$ cat src/rtl/ram_block_copy.sv
// Copies len words from src_addr to dst_addr through a read-first dual-port RAM, one word per cycle.
// busy covers len+1 cycles; a start seen while busy is dropped, never queued.
module ram_block_copy #(
    parameter int A_WIDTH = 3,
    parameter int D_WIDTH = 8
) (
    input  logic               clk,
    input  logic               rst_n,
    input  logic               start,
    input  logic [A_WIDTH-1:0] src_addr,
    input  logic [A_WIDTH-1:0] dst_addr,
    input  logic [A_WIDTH:0]   len,
    output logic               busy,
    output logic               done,
    output logic               ram_we_a,
    output logic [A_WIDTH-1:0] ram_add_a,
    output logic [D_WIDTH-1:0] ram_din_a,
    input  logic [D_WIDTH-1:0] ram_dout_a,
    output logic               ram_we_b,
    output logic [A_WIDTH-1:0] ram_add_b,
    output logic [D_WIDTH-1:0] ram_din_b
);

    localparam logic [1:0] IDLE  = 2'd0;
    localparam logic [1:0] RUN   = 2'd1;
    localparam logic [1:0] DRAIN = 2'd2;

    localparam int             DEPTH_I = 1 << A_WIDTH;
    localparam logic [A_WIDTH:0] DEPTH = DEPTH_I[A_WIDTH:0];

    logic [1:0]         state;
    logic [A_WIDTH-1:0] src_q;
    logic [A_WIDTH-1:0] dst_q;
    logic [A_WIDTH:0]   len_q;
    logic [A_WIDTH:0]   k;
    logic [A_WIDTH:0]   k_nxt;

    assign k_nxt     = k + {{A_WIDTH{1'b0}}, 1'b1};
    assign ram_we_a  = 1'b0;
    assign ram_din_a = '0;
    // Read data from port A lands one cycle after its address; it goes straight to port B.
    assign ram_din_b = ram_dout_a;

    always_ff @(posedge clk or negedge rst_n) begin
        if (!rst_n) begin
            state     <= IDLE;
            src_q     <= '0;
            dst_q     <= '0;
            len_q     <= '0;
            k         <= '0;
            busy      <= 1'b0;
            done      <= 1'b0;
            ram_we_b  <= 1'b0;
            ram_add_a <= '0;
            ram_add_b <= '0;
        end else begin
            done <= 1'b0;
            case (state)
                IDLE: begin
                    if (start) begin
                        if (len == '0) begin
                            done <= 1'b1;
                        end else begin
                            src_q     <= src_addr;
                            dst_q     <= dst_addr;
                            len_q     <= (len > DEPTH) ? DEPTH : len;
                            k         <= '0;
                            ram_add_a <= src_addr;
                            ram_we_b  <= 1'b0;
                            busy      <= 1'b1;
                            state     <= RUN;
                        end
                    end
                end
                RUN: begin
                    // Write lags read by one word; the last write happens while in DRAIN.
                    k         <= k_nxt;
                    ram_we_b  <= 1'b1;
                    ram_add_b <= dst_q + k[A_WIDTH-1:0];
                    if (k_nxt == len_q) begin
                        state <= DRAIN;
                    end else begin
                        ram_add_a <= src_q + k_nxt[A_WIDTH-1:0];
                    end
                end
                DRAIN: begin
                    busy     <= 1'b0;
                    done     <= 1'b1;
                    ram_we_b <= 1'b0;
                    state    <= IDLE;
                end
                default: state <= IDLE;
            endcase
        end
    end

endmodule

$ cat config.mk
export PLATFORM = asap7
export DESIGN_NAME = ram_block_copy
export DESIGN_NICKNAME = d
export VERILOG_FILES = /design/src/rtl/ram_block_copy.sv
export SDC_FILE = /design/constraint.sdc
export NUM_CORES = 1
export LEC_CHECK = 0
export BUFFER_PORTS_ARGS = -buffer_cell BUFx2_ASAP7_75t_R
export CORE_MARGIN = 1
export CORE_UTILIZATION = 53
export CORNER = BC
export CTS_CLUSTER_DIAMETER = 50
export CTS_CLUSTER_SIZE = 30
export DETAILED_ROUTE_END_ITERATION = 8
export PLACE_DENSITY = 0.81
export SYNTH_ARGS = -nofsm -noshare
export SYNTH_HDL_FRONTEND = slang
export SYNTH_SLANG_ARGS = --single-unit
$ cat constraint.sdc
# times in ps, capacitances in fF
create_clock -name clk -period 250 [get_ports clk]
set_clock_uncertainty 10 [all_clocks]
set_input_delay 12.5 -clock clk [delete_from_list [all_inputs] [get_ports clk]]
set_output_delay 12.5 -clock clk [all_outputs]
set_load 2 [all_outputs]
== Word-level counts from Yosys, hierarchy flattened ==
Cells that the tools add are included.

* Bits in registers: 25
* Output and inout port bits: 26

* Add/sub/neg operators: 3
* $lt $le $gt $ge: 1
* Eq/ne operators: 7
* Mux-type cells: 21
* Bitwise gates (word level): 1
* Reduce and logical (&&, ||, !) cells: 11

{| class="wikitable"
|+ Operators by type and width
! kind !! number
|-
| AND reduction 3 bit || 5
|-
| two-way mux 4 bit || 3
|-
| two-way mux 3 bit || 3
|-
| != test 2 bit, second input constant || 4
|-
| case mux 4 bit (2 select lines) || 1
|-
| adder 3 bit || 2
|-
| two-way mux 1 bit || 6
|-
| two-way mux 2 bit || 3
|-
| case mux 3 bit (2 select lines) || 1
|-
| adder 4 x 1 -> 4 bit, second input constant || 1
|-
| equality test 4 bit || 1
|-
| > comparator 4 bit, second input constant || 1
|-
| logical NOT 4 bit || 1
|-
| case mux 1 bit (2 select lines) || 2
|-
| case mux 2 bit (2 select lines) || 1
|-
| AND reduction 4 bit || 1
|-
| nonzero test 2 bit || 2
|-
| case mux 1 bit (3 select lines) || 1
|-
| nonzero test 3 bit || 1
|-
| equality test 2 x 1 -> 1 bit, second input constant || 1
|-
| equality test 2 bit, second input constant || 1
|-
| logical NOT 2 bit || 1
|-
| inverter 1 bit || 1
|}

== Logic depth before layout (Yosys ltp) ==
Gate-level depths: netlist of run 1.

* Depth after elaboration: 4
* Mapped depth: 8

== Worst setup path after synthesis of run 1 ==
No wires, ideal clock.

* Kind: register to register
* Start point: register k[1]
* End point: register ram_add_a[2]
* Library setup time: 14.8 ps
* Data arrival time: 189.1 ps
* Required time: 225.2 ps
* Path slack: 36.1 ps
* Cell stages (with the launch flop): 8
* Buffers on the path: 1
* Period minus slack after synthesis: 213.9 ps
* Path through: DFFASRHQNx1 BUFx6f XOR2x2 FAx1 XNOR2x2 XNOR2x2 AND3x1 AO221x2

* Cells in the longest elaborated chain, start to end: 4
* Elaborated cells on any way between the ends: 7
* Those cells by class: 2 x add/sub; 2 x eq/ne; 2 x mux; 1 x reduce/logical

{| class="wikitable"
|+ Ends and longest elaborated chain
! element !! line !! text
|-
| start, declared || 35 || <nowiki>logic [A_WIDTH:0] k;</nowiki>
|-
| start signal, assigned || 77 || <nowiki>k <= k_nxt;</nowiki>
|-
| adder 4 x 1 -> 4 bit (*) || 38 || <nowiki>assign k_nxt = k + {{A_WIDTH{1'b0}}, 1'b1};</nowiki>
|-
| adder 3 bit or equality test 4 bit (tied branches) || 83, 80 ||
|-
| two-way mux 3 bit or != test 2 bit (tied branches) || - ||
|-
| case mux 3 bit (2 select lines) or AND reduction 4 bit (tied branches) || - ||
|-
| end signal, assigned || 68 || <nowiki>ram_add_a <= src_addr;</nowiki>
|-
| end signal, assigned || 83 || <nowiki>ram_add_a <= src_q + k_nxt[A_WIDTH-1:0];</nowiki>
|-
| end, declared || 16 || <nowiki>output logic [A_WIDTH-1:0] ram_add_a,</nowiki>
|}

Every way passes the cells marked *; elsewhere a longest branch is shown, timed or not. The select of a mux whose other input is x is not followed.
A chain may end at the register's enable or synchronous reset.

== Worst setup path in the final report of run 1 ==
* Start point: register k[0]
* End point: register ram_add_a[2]

Same word-level chain as after synthesis.

==> results.md, run 1 <==
- R2R depth: 7
- CTS H-tree lvls: 1
- Via count: between 1500 and 2000
- Post-synthesis register bit count: 25
- Endpoints failing hold: 0
- Clk pwr share: 6.7%
- Final nets: ~240
- Final Cycle Share: 89.7%
- Worst path slowest cell: DFFASRHQNx1
- Combinational Power Share: 60.6%
- Fin util: a little under 70%
- Pint: roughly 0.58 mW
- Via density: about 5.7
- RR Startpoint: k[0]$_DFFE_PN0P_
- Syn Area/Cell: approximately 0.14 um^2
- Sw Pwr: approximately 0.39 mW
- Clk slew on worst S/H paths: 30 ps
- Slew Limit Fails: 0
- DRT iter0 DRCs: 40
- Flop pwr share: roughly a third
- Die area: roughly 69 um^2
- Data arrival, critical path: 240 ps
- CTS tree: done
- Tmin final: 224 ps
- FF+latch area: approximately 9.5 um^2
- Setup ws final: 25.8 ps
- Max-cap violations: 0
- Critical hold path startpoint: start
- Fraction of registers with async set or reset after synthesis: 100%
- Synthesis-to-finish area growth: 23.2%
- Leakage power: approximately 12 nW
- CP Capture Type: flip-flop
- Min-Delay Path Class: in2reg
- Slew @ Worst Pin: 82.6 ps
- Area of the multi-input gates: a little under 9 um^2
- Final WL: roughly 400 um
- Num ports: 47
- Crit Path Max Fanout: 6
- Total grt overflow: 0
- Largest net degree at the start of global routing: 26
- Peak supply drop: ~11 mV
- Ant. Diodes: 0
- Final hold slack: ~1.1 ps
- Crit path kind: reg2reg
- Max Buffers Root-to-Sink: 2
- Design Power: 0.967 mW
- HPWL Detailed: around 300 um
- Die Ht: between 8 and 9 um
- Most common cell after layout, fill and taps aside: BUFx2
- Die Width: approximately 8.3 um
- Yosys warns: 1
- GP Congestion: approximately 0.5
- First-pass DRT Iterations: 2
- Core Area: between 30 and 40 um^2
- Hold path endpoint: done$_DFF_PN0_
- Worst path cell trace: INVx1 > NOR2x1 > FAx1 > XNOR2x2 > XNOR2x2 > AND3x1 > AO221x2
- Total global-route track usage: about 7.4%
- Status: finished, final reports clean
- Stages on the worst setup path: 7
- RSZ-0062 raised after global routing: no
- DRT antenna net count: 0
- Final setup viols: 0
- Mapped Cells: around 150
- Family with the most delay on the worst path: flip-flops
- Post-cts hold buffer count: 25
- Most used DFF post-synth: DFFASRHQNx1
- Sw frac: approximately 40%
- Mapped cell area: roughly 21 um^2
- Num rows: 23
- Setup TNS: 0 ps
- Pwr per Cell Area: roughly 37000 nW/um^2
- First-pass GRT wire length: approximately 640 um
- Synth cell types: 30
- Worst R2R End: ram_add_a[2]$_DFFE_PN0P_
- FILL cells: between 200 and 250
- Initial Utilization: between 50% and 60%
- Worst skew pair latency: ~36 ps
- Post-CTS Setup Bufs: 0
- CP peak stage delay: just over 60 ps
- CP required: around 270 ps
- Most frequent cell on the critical path: XNOR2x2
- WP buf/inv: 1
- Post-route DRC violation count: 0
- Share of layout cells above drive strength 1: 35.9%
- Port-buffer cells: 21
- Commonest non-fill, non-tap cells in the layout: BUFx2 (52), DFFASRHQNx1 (25), TIEHIx1 (25)
- Startpoint Class: flip-flop
- Max-slew headroom: between 70% and 80%
- Setup WS pre-CTS: 29.9 ps
- CTS root buffer: BUFx2
- R2R setup slack: between 20 and 30 ps
- TritonCTS Sinks: 25
- Vias in the first global route: 1406
- Resize count post-CTS: 0
- Hold path depth: 5
- Max Fclk: roughly 4.5 GHz
- CTS Buf Count: 3
- Wirelength per Cell: roughly 1.5 um
- Post-synthesis sequential area ratio: 44.6%
-- kinds of logic (layout without fill, tap and decap cells) --
group | Yosys count | in the layout | synth area share (%)
fa+ha+maj | 2 | 2 | 1.92
buf+inv | 43 | 76 | 13.2
simple gates | 38 | 38 | 16.2
other cells | 2 | 34 | 0.411
xor+xnor | 11 | 11 | 8.43
compound gates | 31 | 31 | 15.4
flops | 25 | 25 | 44.6
-- flip-flops by register name, indices dropped and copies added, names as in the netlist --
register,cells
busy,1
done,1
dst_q,3
k,4
len_q,4
ram_add_a,3
ram_add_b,3
ram_we_b,1
src_q,3
state,2
-- worst reg2reg max path, stage by stage, from the launching register on --
cell and delay, ps:
DFFASRHQNx1 61, INVx1 23, NOR2x1 18, FAx1 21, XNOR2x2 28, XNOR2x2 20, AND3x1 17, AO221x2 16
-- cell usage after synthesis, types with 2 or more instances --
| cell type | count | area [um^2] |
|---|---|---|
| XOR2x2 | 4 | 0.642 |
| OAI21x1 | 2 | 0.233 |
| OA21x2 | 4 | 0.408 |
| XNOR2x1 | 2 | 0.350 |
| FAx1 | 2 | 0.408 |
| BUFx6f | 3 | 0.437 |
| AO221x2 | 2 | 0.321 |
| XNOR2x2 | 5 | 0.802 |
| INVx1 | 20 | 0.875 |
| AO21x1 | 17 | 1.49 |
| AOI21x1 | 3 | 0.350 |
| OR4x1 | 2 | 0.204 |
| NAND2x1 | 4 | 0.350 |
| BUFx2 | 18 | 1.31 |
| AND2x2 | 4 | 0.350 |
| AND3x1 | 7 | 0.612 |
| OR3x1 | 4 | 0.350 |
| DFFASRHQNx1 | 25 | 9.48 |
| NOR2x1 | 13 | 1.14 |
-- layout make-up --
class | instances | area share (%)
tap | 46 | 5.12
tie | 34 | 5.68
inverter | 21 | 3.56
timing repair buffer | 51 | 14.4
sequential | 25 | 36.2
clock buffer | 4 | 1.11
multi-input combinational | 82 | 34.0
-- worst max-delay path by stage --
stage                           from                        to  slack [ps]
floorplan           k[1]$_DFFE_PN0P_  ram_add_a[2]$_DFFE_PN0P_          36
global placement    k[0]$_DFFE_PN0P_  ram_add_a[2]$_DFFE_PN0P_          33
detailed placement  k[0]$_DFFE_PN0P_  ram_add_a[2]$_DFFE_PN0P_          30
CTS                 k[0]$_DFFE_PN0P_  ram_add_a[2]$_DFFE_PN0P_          27
global route        k[0]$_DFFE_PN0P_  ram_add_a[2]$_DFFE_PN0P_          21
finish              k[0]$_DFFE_PN0P_  ram_add_a[2]$_DFFE_PN0P_          26
-- power groups by stage --
stage / Combinational (mW) / Clock, mW / Sequential [mW]
2_1_floorplan: 0.526 / 0 / 0.304
3_3_place_gp: 0.560 / 0 / 0.318
3_5_place_dp: 0.566 / 0 / 0.321
4_1_cts: 0.583 / 0.0656 / 0.316
5_1_grt: 0.608 / 0.0691 / 0.321
6_report: 0.586 / 0.0649 / 0.316
-- per-layer routing --
metal	track usage, %	up-vias	wire length, um
M2	14.9	799	120
M7	0	-	0
M6	0	0	0
M4	2.96	44	48
M3	15.0	105	197
M5	3.62	0	30
M1	-	556	-
-- stage by stage --
stage	std cells	cell area, um^2
2_1_floorplan	184	22.7
3_3_place_gp	232	23.9
3_5_place_dp	232	23.9
4_1_cts	261	26.1
5_1_grt	263	26.2
6_report	263	26.2
No activity file was read; power rests on OpenSTA's default activity.
==> inputs of run 2 (changes only) <==
--- a/config.mk
+++ b/config.mk
@@ -7,12 +7,11 @@
 export LEC_CHECK = 0
 export BUFFER_PORTS_ARGS = -buffer_cell BUFx2_ASAP7_75t_R
 export CORE_MARGIN = 1
-export CORE_UTILIZATION = 53
+export CORE_UTILIZATION = 30
 export CORNER = BC
 export CTS_CLUSTER_DIAMETER = 50
-export CTS_CLUSTER_SIZE = 30
+export CTS_CLUSTER_SIZE = 24
 export DETAILED_ROUTE_END_ITERATION = 8
-export PLACE_DENSITY = 0.81
 export SYNTH_ARGS = -nofsm -noshare
 export SYNTH_HDL_FRONTEND = slang
 export SYNTH_SLANG_ARGS = --single-unit
==> results.md, run 2 (synthesis results as in run 1) <==
- Num rows: 30
- CTS Buf Count: 3
- Setup ws final: between 30 and 40 ps
- GRT busiest layer: M2
- Pwr per Cell Area: about 36000 nW/um^2
- Data arrival, critical path: around 240 ps
- Share of layout cells above drive strength 1: roughly 37%
- Most common cell after layout, fill and taps aside: BUFx2
- RSZ-0062 raised after global routing: no
- Slew Limit Fails: 0
- Worst path cell trace: XOR2x2 > FAx1 > XNOR2x2 > XNOR2x2 > AND3x1 > AO221x2
- Startpoint Class: flip-flop
- M3 Track Usage GR: under 10%
- Crit Path Max Fanout: 7
- Biggest regs: k x4, len_q x4
- Hold path depth: 4
- Vias in the first global route: between 1000 and 1500
- Slew @ Worst Pin: between 80 and 90 ps
- CTS root buffer: BUFx2
- Commonest non-fill, non-tap cells in the layout: BUFx2 (56), DFFASRHQNx1 (25), TIEHIx1 (25)
- Die Ht: between 10 and 15 um
- GP Congestion: 0.498
- TritonCTS Sinks: 25
- Endpoints failing hold: 0
- Final nets: ~240
- RR Startpoint: k[1]$_DFFE_PN0P_
- Critical hold path startpoint: len[3]
- Synthesis-to-finish area growth: 26.0%
- Max-cap violations: 0
- Max-slew headroom: between 70% and 80%
- Worst path slowest cell: DFFASRHQNx1
- Crit path kind: reg2reg
- Via density: roughly 5.1
- Initial Utilization: between 30% and 40%
- Total global-route track usage: around 4.2%
- Die Width: approximately 10 um
- Leakage power: around 12 nW
- CTS H-tree lvls: 1
- Final WL: roughly 360 um
- Max Fclk: approximately 4.6 GHz
- Final Cycle Share: between 80% and 90%
- First-pass DRT Iterations: 2
- Min-Delay Path Class: in2reg
- Post-CTS Setup Bufs: 0
- Num ports: 47
- Largest net degree at the start of global routing: 26
- First-pass GRT wire length: 616 um
- Worst skew pair latency: around 37 ps
- Die area: between 100 and 150 um^2
- Most frequent cell on the critical path: XNOR2x2
- CTS tree: done
- Grt M4 use: approximately 1.7%
- Fin util: between 30% and 40%
- Post-route DRC violation count: 0
- Non-filler cells, final: between 200 and 300
- Tmin final: 219 ps
- Status: finished, final reports clean
- Worst R2R End: ram_add_a[2]$_DFFE_PN0P_
- Setup WS pre-CTS: 35.4 ps
- Port-buffer cells: 21
- Total grt overflow: 0
- CP peak stage delay: about 66 ps
- R2R setup slack: ~31 ps
- Via count: ~1400
- Setup TNS: 0 ps
- Hold path endpoint: len_q[3]$_DFFE_PN0P_
- HPWL Detailed: around 270 um
- CP required: 267 ps
- Ant. Diodes: 0
- Peak supply drop: between 7 and 8 mV
- DRT antenna net count: 0
- Wirelength per Cell: approximately 1.3 um
- CP Capture Type: flip-flop
- M2 Use GR: a little under a tenth
- Final setup viols: 0
- Dpl cells: 245
- DRT iter0 DRCs: 38
- Stages on the worst setup path: 6
- WP buf/inv: 0
- Core Area: between 60 and 70 um^2
- R2R depth: 6
- Clk slew on worst S/H paths: around 31 ps
- Max Buffers Root-to-Sink: 2
- Family with the most delay on the worst path: XOR/XNOR gates
[run 2: cell types whose count changed in the layout (fill, tap and decap cells not counted), sizes merged]
| cell | change |
|---|---|
| BUF | +3 |
[run 2: tightest hold or removal path, delay by kind of cell]
family / cells / cell delay [ps]
buffers and inverters: 3 / 37
AOI/OAI and AO/OA: 1 / 14
[run 2: timing repair]
action                    4_1_cts  5_1_grt
hold buffers                   30        1
gates resized for setup         0        0
hold endpoints to repair       40        1
[run 2: layout make-up]
cell class	count	area [um^2]
sequential	25	9.48
tap	60	1.75
inverter	21	0.933
tie	34	1.49
clock buffer	4	0.292
timing repair buffer	54	3.97
multi-input combinational	82	8.91
fill	372	41.0
[run 2: worst max-delay path by stage]
stage | start | end
final | k[1]$_DFFE_PN0P_ | ram_add_a[2]$_DFFE_PN0P_
after global routing | k[1]$_DFFE_PN0P_ | ram_add_a[2]$_DFFE_PN0P_
after CTS | k[1]$_DFFE_PN0P_ | ram_add_a[2]$_DFFE_PN0P_
after detailed placement | k[1]$_DFFE_PN0P_ | ram_add_a[2]$_DFFE_PN0P_
after global placement | k[1]$_DFFE_PN0P_ | ram_add_a[2]$_DFFE_PN0P_
after floorplan | k[1]$_DFFE_PN0P_ | ram_add_a[2]$_DFFE_PN0P_
[run 2: stage by stage]
step	total power, mW	hold slack (ps)	cell area, um^2
final	0.973	2.16	26.8
after global routing	1.01	1.02	26.8
after CTS	0.978	0.0976	26.7
after detailed placement	0.886	15.0	24.3
after global placement	0.883	15.0	24.3
after floorplan	0.831	-14.4	22.7
[run 2: power by group]
| part | internal (mW) | switching [mW] |
|---|---|---|
| Combinational | 0.315 | 0.279 |
| Sequential | 0.251 | 0.0607 |
| Clock | 0.0215 | 0.0455 |
[run 2: routing by layer]
metal  part of all wire [%]  routed length [um]
M2                       38                 139
M3                       48                 175
M4                      8.5                  31
M5                      4.4                  16
M6                        0                   0
M7                        0                   0
==> inputs of run 3 (changes only) <==
==> constraint.sdc (replaced) <==
# times in ps, capacitances in fF
create_clock -name clk -period 250 [get_ports clk]
set_clock_uncertainty 10 [all_clocks]
set_input_delay 50 -clock clk [delete_from_list [all_inputs] [get_ports clk]]
set_output_delay 50 -clock clk [all_outputs]
set_load 2 [all_outputs]
==> results.md, run 3 (synthesis results as in run 1) <==
- Dpl cells: between 200 and 250
- Biggest regs: k x4, len_q x4
- Die area: ~110 um^2
- Max Buffers Root-to-Sink: 2
- Flop pwr share: between 30% and 40%
- DRT iter0 DRCs: 26
- Peak supply drop: 5.90 mV
- GP Congestion: 0.499
- CP Capture Type: flip-flop
- CTS Buf Count: 3
- CTS H-tree lvls: 1
- Post-CTS Setup Bufs: 0
- HPWL Detailed: 281 um
- Most frequent cell on the critical path: AOI21x1
- Num rows: 30
- Final setup viols: 0
- Endpoints failing hold: 0
- Crit Path Max Fanout: 6
- Max-cap violations: 0
- First-pass GRT wire length: around 600 um
- Final nets: 214
- Post-cts hold buffer count: 0
- Die Width: 10.4 um
- Family with the most delay on the worst path: flip-flops
- Non-filler cells, final: 250
- Leakage power: around 11 nW
- Sw frac: 39.9%
- Share of layout cells above drive strength 1: between 20% and 30%
- Wirelength per Cell: ~1.4 um
- Ant. Diodes: 0
- CTS root buffer: BUFx2
- First-pass DRT Iterations: 3
- Startpoint Class: flip-flop
- Tmin final: around 220 ps
- Area of the multi-input gates: between 8 and 9 um^2
- Sw Pwr: between 0.3 and 0.4 mW
- TritonCTS Sinks: 25
- Resize count post-CTS: 0
- Final Cycle Share: 89.5%
- FILL cells: approximately 340
- Data arrival, critical path: about 240 ps
- Worst path cell trace: BUFx3 > OR3x1 > XNOR2x1 > AOI21x1 > NAND2x2 > AOI21x1 > AO221x2
- Max-slew headroom: between 70 and 80%
- Max Fclk: around 4.5 GHz
- Pint: ~0.57 mW
- Clk pwr share: approximately 7.0%
- CP required: about 270 ps
- Final WL: 354 um
- CP peak stage delay: between 60 and 70 ps
- Commonest non-fill, non-tap cells in the layout: DFFASRHQNx1 (25), TIEHIx1 (25), BUFx2 (25)
- Final Cell Area: approximately 25 um^2
- Initial Utilization: a little under a third
- Crit path kind: reg2reg
- Via count: roughly 1300
- Post-route DRC violation count: 0
- Pwr per Cell Area: approximately 38000 nW/um^2
- DP Area: approximately 24 um^2
- Min-Delay Path Class: in2async
- Combinational Power Share: between 50% and 60%
- Setup TNS: 0 ps
- Slew Limit Fails: 0
- Worst path slowest cell: DFFASRHQNx1
- FF+latch area: 9.48 um^2
- RSZ-0062 raised after global routing: no
- Largest net degree at the start of global routing: 26
- Clk slew on worst S/H paths: roughly 31 ps
- Worst skew pair latency: roughly 37 ps
- Vias in the first global route: between 1000 and 1500
- Slew @ Worst Pin: between 80 and 90 ps
- WP buf/inv: 1
- CTS tree: done
- Total global-route track usage: under 10%
- Total grt overflow: 0
- Port-buffer cells: 21
- Synthesis-to-finish area growth: 16.1%
- Num ports: 47
- Die Ht: between 10 and 15 um
- Status: finished, final reports clean
- DRT antenna net count: 0
- Core Area: ~68 um^2
- Via density: approximately 5.3
-- run 3: changes by cell type in the layout (fill, tap and decap cells not counted) --
cell and change:
BUFx2 -31, BUFx6f +1
-- run 3: worst reg2reg max path: cells and delay by family, from the launching register on --
| kind | cells | stage delay (ps) |
|---|---|---|
| compound gates | 3 | 60 |
| xor+xnor | 1 | 19 |
| buf+inv | 1 | 25 |
| flops | 1 | 62 |
| simple gates | 2 | 38 |
-- run 3: power groups by stage --
stage	logic (mW)	registers [mW]	clock network (mW)
detailed placement	0.570	0.320	0
floorplan	0.526	0.304	0
finish	0.569	0.314	0.0667
global placement	0.570	0.320	0
CTS	0.573	0.315	0.0685
global route	0.597	0.320	0.0720
-- run 3: path summary, 6_finish.rpt --
check                      cells after the start                        to  slack, ps                 start
min reg2reg                                    1      len_q[2]$_DFFE_PN0P_         31  len_q[2]$_DFFE_PN0P_
max reg2reg                                    7  ram_add_a[1]$_DFFE_PN0P_         26      k[0]$_DFFE_PN0P_
min                                            1  ram_add_a[1]$_DFFE_PN0P_         10                 rst_n
min in group clk                               2      dst_q[1]$_DFFE_PN0P_         12           dst_addr[1]
max                                            7  ram_add_a[1]$_DFFE_PN0P_         26      k[0]$_DFFE_PN0P_
max in group asynchronous                      1          k[3]$_DFFE_PN0P_        199                 rst_n
-- run 3: cell type report --
cell class | instances | area share (%)
tap | 60 | 7.08
timing repair buffer | 24 | 7.50
sequential | 25 | 38.4
clock buffer | 4 | 1.18
inverter | 21 | 3.78
multi-input combinational | 82 | 36.1
tie | 34 | 6.02
-- run 3: routing by layer --
metal / track usage [%] / wire (um)
M2: 9.38 / 146
M3: 7.78 / 164
M4: 1.55 / 25
M5: 1.65 / 17
M6: 0.118 / 0
M7: 0 / 0
-- run 3: metrics by stage --
step	setup WS (ps)	util, %	hold slack (ps)	total power, mW
detailed placement	29.6	36.0	30.0	0.890
CTS	26.3	36.4	11.6	0.957
finish	26.2	36.4	9.86	0.949
global route	17.9	36.4	10.4	0.989
floorplan	36.1	-	23.1	0.831
global placement	30.1	36.0	30.1	0.890
